<file path="config.mk">
export PLATFORM = asap7
export DESIGN_NAME = board_row_arbiter
export DESIGN_NICKNAME = d
export VERILOG_FILES = /design/src/rtl/board_pkg.sv /design/src/rtl/row_shadow_buffer.sv /design/src/rtl/board_row_arbiter.sv
export SDC_FILE = /design/constraint.sdc
export NUM_CORES = 1
export LEC_CHECK = 0
export ABC_AREA = 1
export BUFFER_PORTS_ARGS = -buffer_cell BUFx3_ASAP7_75t_R
export CAP_MARGIN = 20
export CORE_UTILIZATION = 56
export CORNER = TC
export DETAILED_ROUTE_END_ITERATION = 16
export PLACE_DENSITY_LB_ADDON = 0.3
export SYNTH_ARGS = -nofsm -noshare
export SYNTH_HDL_FRONTEND = slang
export SYNTH_SLANG_ARGS = --single-unit
</file>
<file path="constraint.sdc">
# times in ps, capacitances in fF
create_clock -name Clk -period 400 [get_ports Clk]
set_input_delay 20 -clock Clk [delete_from_list [all_inputs] [get_ports Clk]]
set_output_delay 20 -clock Clk [all_outputs]
set_load 5 [all_outputs]
</file>
<file path="src/rtl/board_pkg.sv">
// Shared board geometry, cell type, arbiter state encoding and the cell address helper.
package board_pkg;

    localparam int BOARD_W = 10;
    localparam int BOARD_H = 20;
    localparam int CELL_W  = 16;
    localparam int ADDR_W  = 8;
    localparam int ROW_W   = 5;
    localparam int COL_W   = 4;
    localparam int STEP_W  = $clog2(BOARD_W + 2);

    typedef logic [CELL_W-1:0] cell_t;

    typedef enum logic [1:0] {
        IDLE,
        DFETCH,
        GACC,
        CLR
    } state_t;

    function automatic logic [ADDR_W-1:0] cell_addr(input logic [ROW_W-1:0] row,
                                                    input logic [COL_W-1:0] col);
        return ADDR_W'(row) * ADDR_W'(BOARD_W) + ADDR_W'(col);
    endfunction

endpackage

</file>
<file path="src/rtl/row_shadow_buffer.sv">
// Column-indexed capture registers for one board row. A commit publishes the whole
// row to row_out at once, folding in any capture that lands on the same edge.
module row_shadow_buffer
    import board_pkg::*;
(
    input  logic                      Clk,
    input  logic                      reset,
    input  logic                      cap_en,
    input  logic [COL_W-1:0]          cap_col,
    input  logic [CELL_W-1:0]         cap_data,
    input  logic                      commit,
    output logic [BOARD_W*CELL_W-1:0] row_out
);

    cell_t shadow      [BOARD_W];
    cell_t shadow_next [BOARD_W];

    // NOTE: shadow_next gets a full default before the conditional write, so no path infers a latch.
    always_comb begin
        shadow_next = shadow;
        if (cap_en) shadow_next[cap_col] = cap_data;
    end

    // NOTE: the shadow array has no reset; every entry is rewritten during a fetch before a commit reads it.
    always_ff @(posedge Clk) begin
        shadow <= shadow_next;
    end

    // NOTE: registers use non-blocking assignments so every flop updates from pre-edge values.
    always_ff @(posedge Clk) begin
        if (!reset) begin
            row_out <= '0;
        end else if (commit) begin
            for (int c = 0; c < BOARD_W; c++) row_out[c*CELL_W +: CELL_W] <= shadow_next[c];
        end
    end

endmodule

</file>
<file path="src/rtl/board_row_arbiter.sv">
// Arbitrates the single-port board RAM between display row fetches (absolute priority)
// and game cell accesses. Define BOARD_ROW_CLEAR_EN to add the row-clear port and CLR state.
module board_row_arbiter
    import board_pkg::*;
(
    input  logic                      Clk,
    input  logic                      reset,
    input  logic                      disp_req,
    input  logic [ROW_W-1:0]          disp_row,
    output logic                      disp_busy,
    output logic                      disp_done,
    output logic [BOARD_W*CELL_W-1:0] row_out,
    input  logic                      game_req,
    input  logic                      game_we,
    input  logic [ROW_W-1:0]          game_row,
    input  logic [COL_W-1:0]          game_col,
    input  logic [CELL_W-1:0]         game_wdata,
    output logic                      game_gnt,
    output logic                      game_rvalid,
    output logic [CELL_W-1:0]         game_rdata,
    output logic [ADDR_W-1:0]         mem_addr,
    output logic                      mem_we,
    output logic [CELL_W-1:0]         mem_wdata,
`ifdef BOARD_ROW_CLEAR_EN
    input  logic                      clear_req,
    input  logic [ROW_W-1:0]          clear_row,
    output logic                      clear_done,
`endif
    input  logic [CELL_W-1:0]         mem_rdata
);

    state_t             state;
    logic               disp_pend;
    logic [ROW_W-1:0]   disp_pend_row;
    logic [ADDR_W-1:0]  fetch_base;
    logic [STEP_W-1:0]  step;
    logic               g_read, g_legal, g_wait;

    logic               disp_req_ok, disp_want, game_legal;
    logic [ROW_W-1:0]   disp_take_row;
    logic               cap_en, commit, arb_slot;
    logic [COL_W-1:0]   cap_col;

    assign disp_req_ok   = disp_req && (disp_row < ROW_W'(BOARD_H));
    assign disp_want     = disp_req_ok || disp_pend;
    assign disp_take_row = disp_req_ok ? disp_row : disp_pend_row;
    assign game_legal    = (game_row < ROW_W'(BOARD_H)) && (game_col < COL_W'(BOARD_W));

    // Read data for column k arrives two steps after it was issued.
    assign cap_en   = (state == DFETCH) && (step >= STEP_W'(2));
    assign cap_col  = COL_W'(step - STEP_W'(2));
    assign commit   = (state == DFETCH) && (step == STEP_W'(BOARD_W + 1));
    // The commit cycle doubles as an arbitration slot, so a waiting requester is served alongside disp_done.
    assign arb_slot = (state == IDLE) || commit;

`ifdef BOARD_ROW_CLEAR_EN
    logic             clr_pend, clr_req_ok, clr_want;
    logic [ROW_W-1:0] clr_pend_row, clr_take_row;

    assign clr_req_ok   = clear_req && (clear_row < ROW_W'(BOARD_H));
    assign clr_want     = clr_req_ok || clr_pend;
    assign clr_take_row = clr_req_ok ? clear_row : clr_pend_row;
`endif

    row_shadow_buffer u_shadow (
        .Clk      (Clk),
        .reset    (reset),
        .cap_en   (cap_en),
        .cap_col  (cap_col),
        .cap_data (mem_rdata),
        .commit   (commit),
        .row_out  (row_out)
    );

    always_ff @(posedge Clk) begin
        if (!reset) begin
            state         <= IDLE;
            disp_pend     <= 1'b0;
            disp_pend_row <= '0;
            fetch_base    <= '0;
            step          <= '0;
            g_read        <= 1'b0;
            g_legal       <= 1'b0;
            g_wait        <= 1'b0;
            disp_busy     <= 1'b0;
            disp_done     <= 1'b0;
            game_gnt      <= 1'b0;
            game_rvalid   <= 1'b0;
            game_rdata    <= '0;
            mem_addr      <= '0;
            mem_we        <= 1'b0;
            mem_wdata     <= '0;
`ifdef BOARD_ROW_CLEAR_EN
            clr_pend      <= 1'b0;
            clr_pend_row  <= '0;
            clear_done    <= 1'b0;
`endif
        end else begin
            disp_done   <= 1'b0;
            game_gnt    <= 1'b0;
            game_rvalid <= 1'b0;
            mem_we      <= 1'b0;
            if (disp_req_ok) begin
                disp_pend     <= 1'b1;
                disp_pend_row <= disp_row;
            end
`ifdef BOARD_ROW_CLEAR_EN
            clear_done <= 1'b0;
            if (clr_req_ok) begin
                clr_pend     <= 1'b1;
                clr_pend_row <= clear_row;
            end
`endif

            case (state)
                DFETCH: begin
                    if (step < STEP_W'(BOARD_W)) mem_addr <= fetch_base + ADDR_W'(step);
                    step <= step + STEP_W'(1);
                    if (commit) begin
                        state     <= IDLE;
                        disp_busy <= 1'b0;
                        disp_done <= 1'b1;
                    end
                end
                GACC: begin
                    if (!g_read) begin
                        state <= IDLE;
                    end else if (g_wait) begin
                        g_wait <= 1'b0;
                    end else begin
                        game_rdata  <= g_legal ? mem_rdata : '0;
                        game_rvalid <= 1'b1;
                        state       <= IDLE;
                    end
                end
`ifdef BOARD_ROW_CLEAR_EN
                CLR: begin
                    if (step < STEP_W'(BOARD_W)) begin
                        mem_addr  <= fetch_base + ADDR_W'(step);
                        mem_we    <= 1'b1;
                        mem_wdata <= '0;
                        step      <= step + STEP_W'(1);
                    end else begin
                        clear_done <= 1'b1;
                        state      <= IDLE;
                    end
                end
`endif
                default: state <= IDLE;
            endcase

            if (arb_slot) begin
                if (disp_want) begin
                    state      <= DFETCH;
                    disp_pend  <= 1'b0;
                    disp_busy  <= 1'b1;
                    fetch_base <= cell_addr(disp_take_row, '0);
                    mem_addr   <= cell_addr(disp_take_row, '0);
                    step       <= STEP_W'(1);
                end
`ifdef BOARD_ROW_CLEAR_EN
                else if (clr_want) begin
                    state      <= CLR;
                    clr_pend   <= 1'b0;
                    fetch_base <= cell_addr(clr_take_row, '0);
                    mem_addr   <= cell_addr(clr_take_row, '0);
                    mem_we     <= 1'b1;
                    mem_wdata  <= '0;
                    step       <= STEP_W'(1);
                end
`endif
                else if (game_req) begin
                    state     <= GACC;
                    game_gnt  <= 1'b1;
                    mem_addr  <= game_legal ? cell_addr(game_row, game_col) : '0;
                    mem_we    <= game_we && game_legal;
                    mem_wdata <= game_wdata;
                    g_read    <= !game_we;
                    g_legal   <= game_legal;
                    g_wait    <= 1'b1;
                end
            end
        end
    end

endmodule

</file>
Yosys cells after proc, flatten, opt, wreduce, memory -nomap -nowiden
Index checks and enable logic that the tools add are counted.
{"block": "totals", "register_bits": 387, "word_cells": 103, "in_bits": 51, "output_inout_bits": 205}
{"block": "classes", "bitwise_logic": 6, "mul": 2, "reduce_logical": 17, "mux": 37, "eq_ne": 3, "magnitude_cmp": 7, "addsub": 4}
{"op": "$bwmux 160", "n": 1}
{"op": "$mux 160", "n": 1}
{"op": "$demux 16 s4", "n": 1}
{"op": "$mux 8", "n": 6}
{"op": "$mux 16", "n": 2}
{"op": "$add 8x4->8", "n": 2}
{"op": "$mux 1", "n": 15}
{"op": "$mul 5x3->7 const B", "n": 2}
{"op": "$mux 2", "n": 6}
{"op": "$mux 4", "n": 3}
{"op": "$lt 5x5->1 const B", "n": 2}
{"op": "$reduce_and 3->1", "n": 3}
{"op": "$lt 4x4->1 const B", "n": 2}
{"op": "$logic_and 1x1->1", "n": 6}
{"op": "$ge 5x5->1 const B", "n": 1}
{"op": "$lt 5x1->1 const B", "n": 1}
{"op": "$mux 5", "n": 1}
{"op": "$not 1->1", "n": 5}
{"op": "$not 4->5", "n": 1}
{"op": "$add 4x1->4 const B", "n": 1}
{"op": "$eq 4x4->1 const B", "n": 1}
{"op": "$ge 4x2->1 const B", "n": 1}
{"op": "$pmux 2 s2", "n": 1}
{"op": "$reduce_and 2->1", "n": 2}
{"op": "other kinds (8)", "n": 9}

Longest topological paths before layout
Gate-level depths: netlist of run 1.
{"block": "logic_depth", "ltp_word": 8, "mapped_depth": 11, "mapped_depth_nobuf": 11}

Modules after synthesis
Synthesis of run 1 repeated with hierarchy kept, for this count alone.
{"block": "hier_totals", "hier_cells": 2022, "hier_area_um2": 264.875}
{"mod": "row_shadow_buffer", "n_inst": 1, "cells_each": 1596, "area_per_inst_um2": 212.241, "seq_area_each_um2": 93.312}
{"mod": "board_row_arbiter", "n_inst": 1, "cells_each": 426, "area_per_inst_um2": 52.634, "seq_area_each_um2": 19.537}

Worst setup path after synthesis of run 1
Ideal clock, no wire load.
{"block": "synth_timing", "kind": "register to register", "start": "register step[2]", "end": "register mem_addr[2]", "period_less_slack_ps": 290.3, "setup_ps": 17.7, "path_stages_with_launch": 11, "path_buffers": 1, "t_arrival_ps": 272.6, "slack_ps": 109.7, "required_ps": 382.3, "cell_sequence": "DFFHQNx1 > BUFx6f > INVx4 > NOR2x2 > AO21x2 > AND2x2 > AND2x4 > INVx3 > AND3x1 > AO21x1 > AO21x2"}
{"block": "synth_via", "elab_chain_len": 6, "word_cells_on_any_way": 10, "classes_between": "1 x add/sub; 1 x order compare; 1 x eq/ne; 5 x mux; 2 x reduce/logical"}
{"item": "from (decl)", "line": "board_row_arbiter.sv:36", "source": "logic [STEP_W-1:0] step;"}
{"item": "from (signal assigned)", "line": "board_row_arbiter.sv:118", "source": "step <= step + STEP_W'(1);"}
{"item": "$add 8x4->8 / $lt 4x4->1 (equally long branches)", "line": "board_row_arbiter.sv:117", "source": "if (step < STEP_W'(BOARD_W)) mem_addr <= fetch_base + ADDR_W'(step);"}
{"item": "$mux 8", "line": "board_row_arbiter.sv:117"}
{"item": "$mux 8", "line": "board_row_arbiter.sv:115", "source": "case (state)"}
{"item": "$mux 8", "line": "board_row_arbiter.sv:172", "source": "else if (game_req) begin"}
{"item": "$mux 8", "line": "board_row_arbiter.sv:153", "source": "if (disp_want) begin"}
{"item": "$mux 8 (*)", "line": "board_row_arbiter.sv:152", "source": "if (arb_slot) begin"}
{"item": "to (signal assigned)", "line": "board_row_arbiter.sv:117"}
{"item": "to (signal assigned)", "line": "board_row_arbiter.sv:158", "source": "mem_addr <= cell_addr(disp_take_row, '0);"}
{"item": "to (signal assigned)", "line": "board_row_arbiter.sv:175", "source": "mem_addr <= game_legal ? cell_addr(game_row, game_col) : '0;"}
{"item": "to (decl)", "line": "board_row_arbiter.sv:21", "source": "output logic [ADDR_W-1:0] mem_addr,"}
Mark *: on every way between the ends. The rest lies on a longest branch, timed or not.
A chain may end at the register's enable or synchronous reset.

Worst setup path after layout of run 1
{"block": "layout_timing", "start": "register state[1]", "end": "register u_shadow.row_out[102]"}
{"block": "layout_via", "elab_chain_len": 3, "word_cells_on_any_way": 4, "classes_between": "1 x eq/ne; 1 x mux; 2 x reduce/logical"}
{"item": "from (decl)", "line": "board_row_arbiter.sv:32", "source": "state_t state;"}
{"item": "from (signal assigned)", "line": "board_row_arbiter.sv:77", "source": "state <= IDLE;"}
{"item": "from (signal assigned)", "line": "board_row_arbiter.sv:120", "source": "state <= IDLE;"}
{"item": "from (signal assigned)", "line": "board_row_arbiter.sv:127", "source": "state <= IDLE;"}
{"item": "$eq 2x1->1 (*)", "line": "board_row_arbiter.sv:50, board_row_arbiter.sv:52"}
{"item": "$logic_and 1x1->1", "line": "board_row_arbiter.sv:50", "source": "assign cap_en = (state == DFETCH) && (step >= STEP_W'(2));"}
{"item": "$mux 160", "line": "row_shadow_buffer.sv:21", "source": "if (cap_en) shadow_next[cap_col] = cap_data;"}
{"item": "to (signal assigned)", "line": "row_shadow_buffer.sv:32", "source": "row_out <= '0;"}
{"item": "to (decl)", "line": "row_shadow_buffer.sv:12", "source": "output logic [BOARD_W*CELL_W-1:0] row_out"}
Marked as above.

==> metrics.csv, run 1 <==
stage,metric,value,unit
global_routing,grt_max_degree,91,
sta,timing.fmax,2.77,GHz
synthesis,yosysWarnings,1,
clock_tree,clock_latency,101,ps
sta,hold_viol,0,
cells_and_area,fillers,1940,
die,die-area,489,um^2
critical_path,critPathKind,flop to flop,
pwr,seq_power_share,51.8,%
sta,setup_viol,0,
clock_tree,cts_buffers,43,
critical_path,path_common_cell,OA21x2,
critical_path,critPathTopFamily,simple AND/OR/NAND/NOR gates,
sta,rsz0062_at_grt,false,
synthesis,synth_area_leaders,"DFFHQNx1, OA21x2, NAND2x1, INVx1, INVx2",
pwr,clkPwrFrac,36.5,%
min_path,hold_path_class,primary input to flop,
synthesis,ys_ff_latch,371,
pwr,p_leak,298,nW
cells_and_area,num-nets-final,2164,
critical_path,cp-start-kind,flop,
synthesis,syn_area_per_cell,0.129,um^2
flow_run,drv_cap,0,
synthesis,synthCells,1754,
critical_path,r2r_slack,39,ps
route,drc,0,
die,fp.coreArea,400,um^2
clock_tree,numClockSinks,371,
synthesis,synth_area,226,um^2
critical_path,ff2ff_path_depth,6,
clock_tree,cts_buffer_depth,3,
clock_tree,cts_resized,0,
min_path,hold_end,u_shadow.row_out[150],
critical_path,crit_fanout,90,
pwr,cellInternalPower,1.76,mW
synthesis,syn_nets,1809,
cells_and_area,drive_gt1_share,55.3,%
die,pin_count,256,
global_routing,grt_pass1_vias,14574,
critical_path,cp_cell_sequence,"INVx2, NOR2x2, AND3x1, BUFx6f, OA21x2, OA21x2",
cells_and_area,syn2layout_area_growth,18.1,%
die,fp.dieH,22.1,um
route,drtAntennaViolNets,0,
min_path,hp-start,mem_rdata[6],
pwr,netSwitchingPower,0.545,mW
pwr,powerDensity,8610,mW/mm^2
clock_tree,cts_root_buffer,BUFx4,
route,firstDrtPassIters,4,
critical_path,critPathBufInv,2,
pwr,swShare,23.7,%
synthesis,yosysTopAreaCell,DFFHQNx1,
critical_path,required,486,ps
sta,min_period,361,ps
route,wl,5370,um
cells_and_area,antennaDiodeCount,0,
route,wl_per_cell,2.35,um
route,vias,15932,
critical_path,crit_arrival,447,ps
route,dr.first_iter.drc_count,293,
global_routing,grt_usage,13.1,%
synthesis,yosysSeqAreaShare,47.8,%
sta,fin_tns_setup,0,ps
critical_path,slowest_stage,DFFHQNx1,
die,start_util,56.6,%
synthesis,yosys_most_used_dff,DFFHQNx1,
clock_tree,h-tree-depth,2,
clock_tree,cts_setup_buffers,0,
pwr,pwr-share-comb,11.7,%
placed_design,portBuffers,255,
sta,maxSlewViolCount,0,
die,core.rowCount,74,
critical_path,reg2reg_from,state[1],
clock_tree,path_clk_slew,16,ps
synthesis,synth.distinct_cells,37,
min_path,min_delay_path_depth,5,
run_status,outcome,completed,
critical_path,critPathCaptureType,flop,
placed_design,dpl.hpwl,3260,um
route,via_per_inst,6.97,
sta,fin_hold_ws,5.99,ps
sta,fin_crit_sh,90.2,%
pwr,vdd_ir_drop_max,2.90,mV
sta,tightest_slew,316,ps
global_routing,overflow,0,
placed_design,gp_congestion,0.559,
synthesis,synth_top_area_share,47.8,%
critical_path,critPathMaxStageDelay,72,ps
global_routing,grt_first_pass_wirelength,7980,um
sta,max_slew_margin,1.22,%
synthesis,synthArstFlopShare,0,%
sta,fin_skew,6.62,ps
clock_tree,cts_tree,built,
critical_path,r2r_end,u_shadow.row_out[102],
die,die_w,22.1,um
-- stage by stage --
stage	power, mW	utilization [%]	cells	cell area [um^2]	worst slack [ps]
2_1_floorplan	1.42	-	1754	226	110
3_3_place_gp	1.46	61.4	2059	246	66.0
3_5_place_dp	1.46	61.4	2059	246	62.8
4_1_cts	2.30	66.7	2285	267	57.2
5_1_grt	2.35	66.8	2287	267	36.8
6_report	2.30	66.8	2287	267	39.1
-- tightest hold or removal path: stages --
cell and delay (ps):
BUFx2 15, BUFx2 18, BUFx3 22, AND3x1 19, OA21x2 22
-- worst max-delay path by stage --
stage / startpoint / to / slack, ps / cells after the start
finish: state[1] / u_shadow.row_out[102] / 39 / 6
global route: step[1] / mem_addr[2] / 37 / 7
CTS: step[1] / mem_addr[2] / 57 / 7
detailed placement: step[1] / mem_addr[2] / 63 / 7
global placement: step[1] / mem_addr[2] / 66 / 7
floorplan: step[2] / mem_addr[2] / 110 / 10
-- Yosys cell counts (2+ instances only) --
library cell,instances
OA21x2,489
DFFHQNx1,371
INVx1,259
NAND2x1,159
INVx2,126
BUFx2,77
NOR2x1,44
BUFx3,35
AND3x1,30
AOI21x1,23
AO21x1,17
AO32x1,17
XOR2x2,15
AND2x2,14
OAI21x1,14
NOR2x2,8
AND2x4,6
AOI211x1,5
XNOR2x2,5
AND3x4,4
FAx1,4
NAND2x2,4
OR3x1,4
AND3x2,3
OAI22x1,3
AO21x2,2
AOI22x1,2
BUFx4f,2
BUFx6f,2
INVx4,2
NOR3x1,2
-- power groups by stage --
stage / registers [mW] / clock network [mW] / logic (mW)
2_1_floorplan: 1.23 / 0 / 0.192
3_3_place_gp: 1.23 / 0 / 0.234
3_5_place_dp: 1.23 / 0 / 0.236
4_1_cts: 1.19 / 0.843 / 0.267
5_1_grt: 1.19 / 0.879 / 0.280
6_report: 1.19 / 0.839 / 0.269
-- area by class of cell --
class                   instances  area, um^2  area share, %
clock buffers                  74        10.2           3.82
flip-flops and latches        371         108           40.5
well taps                     148        4.32           1.61
inverters                     388        19.0           7.09
repair buffers                426        35.5           13.3
multi-input cells             879        90.1           33.7
clock inverters                 1      0.0729         0.0273
-- routing by layer --
layer	track usage, %	routed length [um]
M2	29.3	1890
M3	26.7	2590
M4	4.09	650
M5	3.92	245
M6	0	0
M7	0	0
-- cell usage in the layout (no fill, tap or decap), types with 4 or more instances in the layout --
master,instances
NAND2x2,4
NAND2x1,159
NOR2x2,8
AND2x2,14
NOR2x1,44
XOR2x2,15
XNOR2x2,5
OAI21x1,14
BUFx2,170
AO21x1,17
BUFx8,38
AND2x4,6
DFFHQNx1,371
BUFx4f,12
FAx1,4
AO32x1,17
BUFx6f,7
INVx2,125
INVx1,259
AOI211x1,5
AND3x4,4
OA21x2,489
AOI21x1,23
AND3x1,30
BUFx4,6
OR3x1,4
BUFx3,265
-- sequential cells by signal (all words and copies together) (netlist names), 2 cells and up --
signal            count
disp_pend_row         5
fetch_base            7
game_rdata           16
mem_addr              8
mem_wdata            16
state                 2
step                  4
u_shadow.row_out    160
u_shadow.shadow     144
-- logic make-up after synthesis --
| kind of cell | Yosys count | share of synthesized area, % |
|---|---|---|
| flops | 371 | 47.8 |
| compound gates | 572 | 26.3 |
| fa+ha+maj | 5 | 0.419 |
| xor+xnor | 20 | 1.42 |
| buf+inv | 504 | 12.4 |
| simple gates | 282 | 11.7 |
-- what timing repair did --
| action | in CTS | in global routing |
|---|---|---|
| hold buffers | 151 | 2 |
| endpoints found under the hold margin | 226 | 3 |
| endpoints found under the setup margin | 0 | 0 |
No activity file was read; power rests on OpenSTA's default activity.
==> run 2: changes to the inputs <==
--- a/config.mk
+++ b/config.mk
@@ -5,7 +5,6 @@
 export SDC_FILE = /design/constraint.sdc
 export NUM_CORES = 1
 export LEC_CHECK = 0
-export ABC_AREA = 1
 export BUFFER_PORTS_ARGS = -buffer_cell BUFx3_ASAP7_75t_R
 export CAP_MARGIN = 20
 export CORE_UTILIZATION = 56
==> metrics.csv, run 2 <==
stage,metric,value,unit
run_status,outcome,completed,
synthesis,synth_most_common_cell,DFFHQNx1,
cells_and_area,final_common_cell,DFFHQNx1,
synthesis,ys_ff_latch,371,
synthesis,synth_top_area_share,49.8,%
synthesis,yosys_most_used_dff,DFFHQNx1,
cells_and_area,register_area,108,um^2
clock_tree,clock_latency,101,ps
synthesis,synth.distinct_cells,38,
cells_and_area,largest_register_ffs,160,
synthesis,synth_xor_area_share,1.48,%
sta,setup_viol,0,
die,core.rowCount,72,
synthesis,synth_area_leaders,"DFFHQNx1, NAND2x1, OA211x2, OA21x2, INVx1",
min_path,hold_path_class,primary input to flop,
route,drtAntennaViolNets,0,
critical_path,crit_arrival,469,ps
placed_design,dpl.hpwl,3020,um
sta,timing.fmax,2.60,GHz
route,via_per_inst,7.14,
cells_and_area,top_regs,"u_shadow.row_out: 160 flops, u_shadow.shadow: 144 flops",
global_routing,grt_first_pass_wirelength,7610,um
placed_design,portBuffers,255,
sta,fin_skew,8.02,ps
sta,rsz0062_at_grt,false,
synthesis,syn_nets,1653,
sta,max_slew_margin,52.1,%
sta,fin_crit_sh,96.2,%
route,firstDrtPassIters,4,
synthesis,yosysTopAreaCell,DFFHQNx1,
pwr,vdd_ir_drop_max,2.96,mV
clock_tree,cts_tree,built,
synthesis,synth-simple-area-share,17.7,%
synthesis,yosysSeqAreaShare,49.8,%
cells_and_area,fillers,1912,
die,fp.dieH,21.7,um
clock_tree,cts_root_buffer,BUFx4,
die,pin_count,256,
critical_path,cp-start-kind,flop,
cells_and_area,most-common-layout-cells,"DFFHQNx1, NAND2x1, BUFx3",
flow_run,drv_cap,0,
synthesis,synth_area,217,um^2
sta,hold_viol,0,
synthesis,yosysWarnings,1,
global_routing,grt_max_degree,124,
clock_tree,numClockSinks,371,
route,drc,0,
route,wl,5030,um
sta,maxSlewViolCount,0,
pwr,powerDensity,9160,mW/mm^2
pwr,p_leak,273,nW
critical_path,crit_fanout,102,
pwr,power,2.37,mW
critical_path,critPathKind,flop to flop,
cells_and_area,antennaDiodeCount,0,
clock_tree,cts_resized,0,
route,dr.first_iter.drc_count,302,
placed_design,gp_congestion,0.550,
clock_tree,h-tree-depth,2,
die,start_util,56.9,%
synthesis,synthAdderAreaFrac,0.436,%
sta,min_period,385,ps
clock_tree,cts_setup_buffers,0,
sta,worst_slack,15.3,ps
cells_and_area,drive_gt1_share,47.6,%
cells_and_area,syn2layout_area_growth,19.2,%
die,die-area,471,um^2
global_routing,overflow,0,
synthesis,synth_comb_area_leader,compound AO/OA/AOI/OAI gates,
clock_tree,cts_buffer_depth,3,
synthesis,synthTopCellsByCount,"DFFHQNx1, NAND2x1, INVx1, OA211x2, OA21x2",
synthesis,synthCells,1598,
synthesis,synth_compound_area_share,21.0,%
global_routing,grt_usage,12.6,%
cells_and_area,num-nets-final,2008,
placed_design,place_ws,29.8,ps
critical_path,required,484,ps
die,die_w,21.7,um
clock_tree,path_clk_slew,17,ps
clock_tree,cts_buffers,42,
die,fp.coreArea,382,um^2
route,vias,15211,
sta,fin_tns_setup,0,ps
cells_and_area,multi_input_area,88.3,um^2
route,wl_per_cell,2.36,um
synthesis,synthArstFlopShare,0,%
cells_and_area,regMostFlops,u_shadow.row_out,
global_routing,grt_pass1_vias,13975,
sta,tightest_slew,153,ps
synthesis,syn_area_per_cell,0.136,um^2
critical_path,critPathCaptureType,flop,
[run 2: logic make-up (layout without fill, tap and decap cells)]
group                      after synthesis  after routing
adders and majority gates                5              5
DFF                                    371            371
buffers and inverters                  358            746
AOI/OAI and AO/OA                      411            411
xor gates and xnor gates                20             20
and+or+nand+nor                        433            433
[run 2: worst max-delay path: stages (launching register included)]
cell	delay [ps]
DFFHQNx1	79
INVx4	25
OR4x1	65
OR2x2	46
BUFx10	46
NAND2x1	31
OA211x2	31
[run 2: cell type report]
cell class / count / share of cell area (%)
inverter: 231 / 3.93
clock buffer: 76 / 4.44
tap: 144 / 1.62
clock inverter: 1 / 0.0281
sequential: 371 / 41.7
multi-input combinational: 869 / 34.0
timing repair buffer: 438 / 14.2
[run 2: repair_timing]
action,CTS,global route
hold buffers,157,5
hold endpoints to repair,357,5
setup endpoints to repair,0,0
[run 2: routing by layer]
layer	part of all wire, %	vias up	routed length (um)	global-route usage, %
M6	0	0	0	0
M5	4.1	0	206	3.72
M1	-	5889	-	-
M2	35	8145	1780	27.3
M4	10	235	513	3.68
M3	50	942	2530	26.6
M7	0	-	0	0
[run 2: final timing paths]
path,start,end,slack (ps),depth (start not counted)
setup / recovery,state[1],u_shadow.row_out[32],15,6
hold / removal,mem_rdata[11],u_shadow.row_out[155],8,5
setup reg to reg,state[1],u_shadow.row_out[32],15,6
hold reg to reg,u_shadow.shadow[59],u_shadow.shadow[59],62,2
[run 2: power by group]
group	switching (mW)	internal (mW)
clock	0.385	0.535
combinational	0.124	0.133
sequential	0.0211	1.17
total	0.530	1.84
[run 2: stage by stage]
stage | cell area (um^2) | hold WS [ps] | utilization [%] | instances
after global routing | 259 | 0.839 | 67.8 | 2130
after global placement | 236 | 39.7 | 61.7 | 1891
after detailed placement | 236 | 39.9 | 61.7 | 1891
after floorplan | 217 | 21.9 | - | 1598
after CTS | 259 | 0.108 | 67.7 | 2125
final | 259 | 7.79 | 67.8 | 2130
==> run 3: changes to the inputs <==
--- a/config.mk
+++ b/config.mk
@@ -11,6 +11,7 @@
 export CORNER = TC
 export DETAILED_ROUTE_END_ITERATION = 16
 export PLACE_DENSITY_LB_ADDON = 0.3
+export RECOVER_POWER = 50
 export SYNTH_ARGS = -nofsm -noshare
 export SYNTH_HDL_FRONTEND = slang
 export SYNTH_SLANG_ARGS = --single-unit
==> metrics.csv, run 3 (synthesis gave the netlist of run 2 again) <==
stage,metric,value,unit
cells_and_area,syn2layout_area_growth,17.7,%
clock_tree,cts_buffer_depth,3,
sta,worst_slack,15.0,ps
sta,timing.fmax,2.60,GHz
sta,fin_skew,7.89,ps
min_path,hold_path_class,primary input to flop,
cells_and_area,most-common-layout-cells,"BUFx2, DFFHQNx1, NAND2x1",
critical_path,slowest_stage,DFFHQNx1,
route,drtAntennaViolNets,0,
run_status,outcome,completed,
die,fp.dieH,21.7,um
cells_and_area,fillers,2027,
global_routing,grt_max_degree,124,
sta,max_slew_margin,41.9,%
critical_path,cp_cell_sequence,"INVx4, OR4x1, OR3x1, BUFx2, NAND2x1, OA21x2, OA211x2",
clock_tree,path_clk_slew,16,ps
route,drc,0,
cells_and_area,final_common_cell,BUFx2,
cells_and_area,final_area,256,um^2
die,die_w,21.7,um
pwr,netSwitchingPower,0.530,mW
cells_and_area,postLayoutCoreUtil,67.0,%
clock_tree,h-tree-depth,2,
cells_and_area,num-nets-final,2008,
min_path,hold_end,mem_addr[4],
route,dr.first_iter.drc_count,295,
critical_path,critPathTopFamily,simple AND/OR/NAND/NOR gates,
clock_tree,numClockSinks,371,
critical_path,required,485,ps
sta,rsz0062_at_grt,false,
cells_and_area,largest_register_ffs,160,
critical_path,cp-start-kind,flop,
global_routing,overflow,0,
pwr,p_leak,259,nW
cells_and_area,regMostFlops,u_shadow.row_out,
min_path,min_delay_path_depth,6,
sta,fin_crit_sh,96.3,%
critical_path,crit_fanout,33,
sta,fin_hold_ws,7.39,ps
critical_path,reg2reg_from,state[1],
cells_and_area,top_regs,"u_shadow.row_out: 160 flops, u_shadow.shadow: 144 flops",
pwr,vdd_ir_drop_max,2.94,mV
clock_tree,cts_buffers,42,
route,firstDrtPassIters,4,
route,wl,5030,um
critical_path,ff2ff_path_depth,7,
die,start_util,56.9,%
critical_path,r2r_end,u_shadow.row_out[83],
pwr,seq_power_share,50.5,%
sta,hold_viol,0,
cells_and_area,register_area,108,um^2
pwr,clkPwrFrac,38.8,%
cells_and_area,drive_gt1_share,47.5,%
route,vias,15300,
pwr,powerDensity,9260,mW/mm^2
placed_design,dpl.hpwl,3020,um
cells_and_area,antennaDiodeCount,0,
clock_tree,clock_latency,101,ps
pwr,cellInternalPower,1.84,mW
critical_path,critPathBufInv,2,
clock_tree,cts_setup_buffers,0,
placed_design,place_ws,29.8,ps
cells_and_area,multi_input_area,88.2,um^2
sta,min_period,385,ps
flow_run,drv_cap,0,
critical_path,r2r_slack,15,ps
sta,maxSlewViolCount,0,
sta,tightest_slew,186,ps
clock_tree,cts_root_buffer,BUFx4,
die,fp.coreArea,382,um^2
clock_tree,cts_resized,0,
global_routing,grt_pass1_vias,13975,
global_routing,grt_usage,12.6,%
pwr,swShare,22.4,%
route,wl_per_cell,2.36,um
sta,fin_tns_setup,0,ps
sta,setup_viol,0,
die,die-area,471,um^2
clock_tree,cts_tree,built,
die,pin_count,256,
critical_path,crit_arrival,470,ps
critical_path,critPathKind,flop to flop,
placed_design,portBuffers,255,
clock_tree,cts_hold_buf,157,
critical_path,critPathMaxStageDelay,79,ps
route,via_per_inst,7.18,
critical_path,critPathCaptureType,flop,
placed_design,place_area,236,um^2
placed_design,gp_congestion,0.550,
pwr,pwr-share-comb,10.7,%
die,core.rowCount,72,
global_routing,grt_first_pass_wirelength,7610,um
min_path,hp-start,game_req,
[run 3: changes by cell type in the layout (fill, tap and decap cells not counted)]
| cell | previous run | this run |
|---|---|---|
| OR4x1 | 3 | 4 |
| BUFx3 | 268 | 58 |
| BUFx4 | 6 | 5 |
| OR4x2 | 1 | 0 |
| BUFx2 | 174 | 386 |
| BUFx6f | 4 | 3 |
| OR3x1 | 27 | 29 |
| OR3x2 | 5 | 3 |
[run 3: power by group through the flow]
stage	Clock (mW)	Combinational [mW]	Sequential, mW
2_1_floorplan	0	0.182	1.23
3_3_place_gp	0	0.220	1.23
3_5_place_dp	0	0.221	1.23
4_1_cts	0.924	0.253	1.20
5_1_grt	0.959	0.263	1.20
6_report	0.921	0.253	1.20
[run 3: per-stage QoR]
stage          power, mW  std cells
6_report            2.37       2130
5_1_grt             2.42       2130
4_1_cts             2.37       2125
3_5_place_dp        1.45       1891
3_3_place_gp        1.45       1891
2_1_floorplan       1.41       1598
[run 3: worst register-to-register path: cells and delay by family (launching register included)]
kind	cells	stage delay [ps]
compound gates	2	55
simple gates	3	148
flops	1	79
buf+inv	2	87
[run 3: cell type report]
class                   count  share of cell area, %
clock buffers              76                   4.49
clock inverters             1                 0.0285
inverters                 231                   3.98
multi-input cells         869                   34.5
flip-flops and latches    371                   42.3
well taps                 144                   1.64
repair buffers            438                   13.1
[run 3: worst max-delay path by stage]
stage,startpoint,end,slack (ps),cells after the start
after detailed placement,disp_row[2],mem_addr[6],30,12
after global placement,disp_row[2],mem_addr[6],37,12
after floorplan,disp_req,mem_addr[6],66,11
after global routing,state[1],u_shadow.row_out[31],2,6
after CTS,state[1],u_shadow.row_out[53],42,7
final,state[1],u_shadow.row_out[83],15,7
[run 3: routing by layer]
metal | global-route usage [%] | share of wire [%] | wire [um]
M7 | 0 | 0 | 0
M6 | 0 | 0 | 0
M5 | 3.72 | 4.2 | 209
M4 | 3.68 | 10 | 519
M3 | 26.6 | 50 | 2520
M2 | 27.3 | 35 | 1780
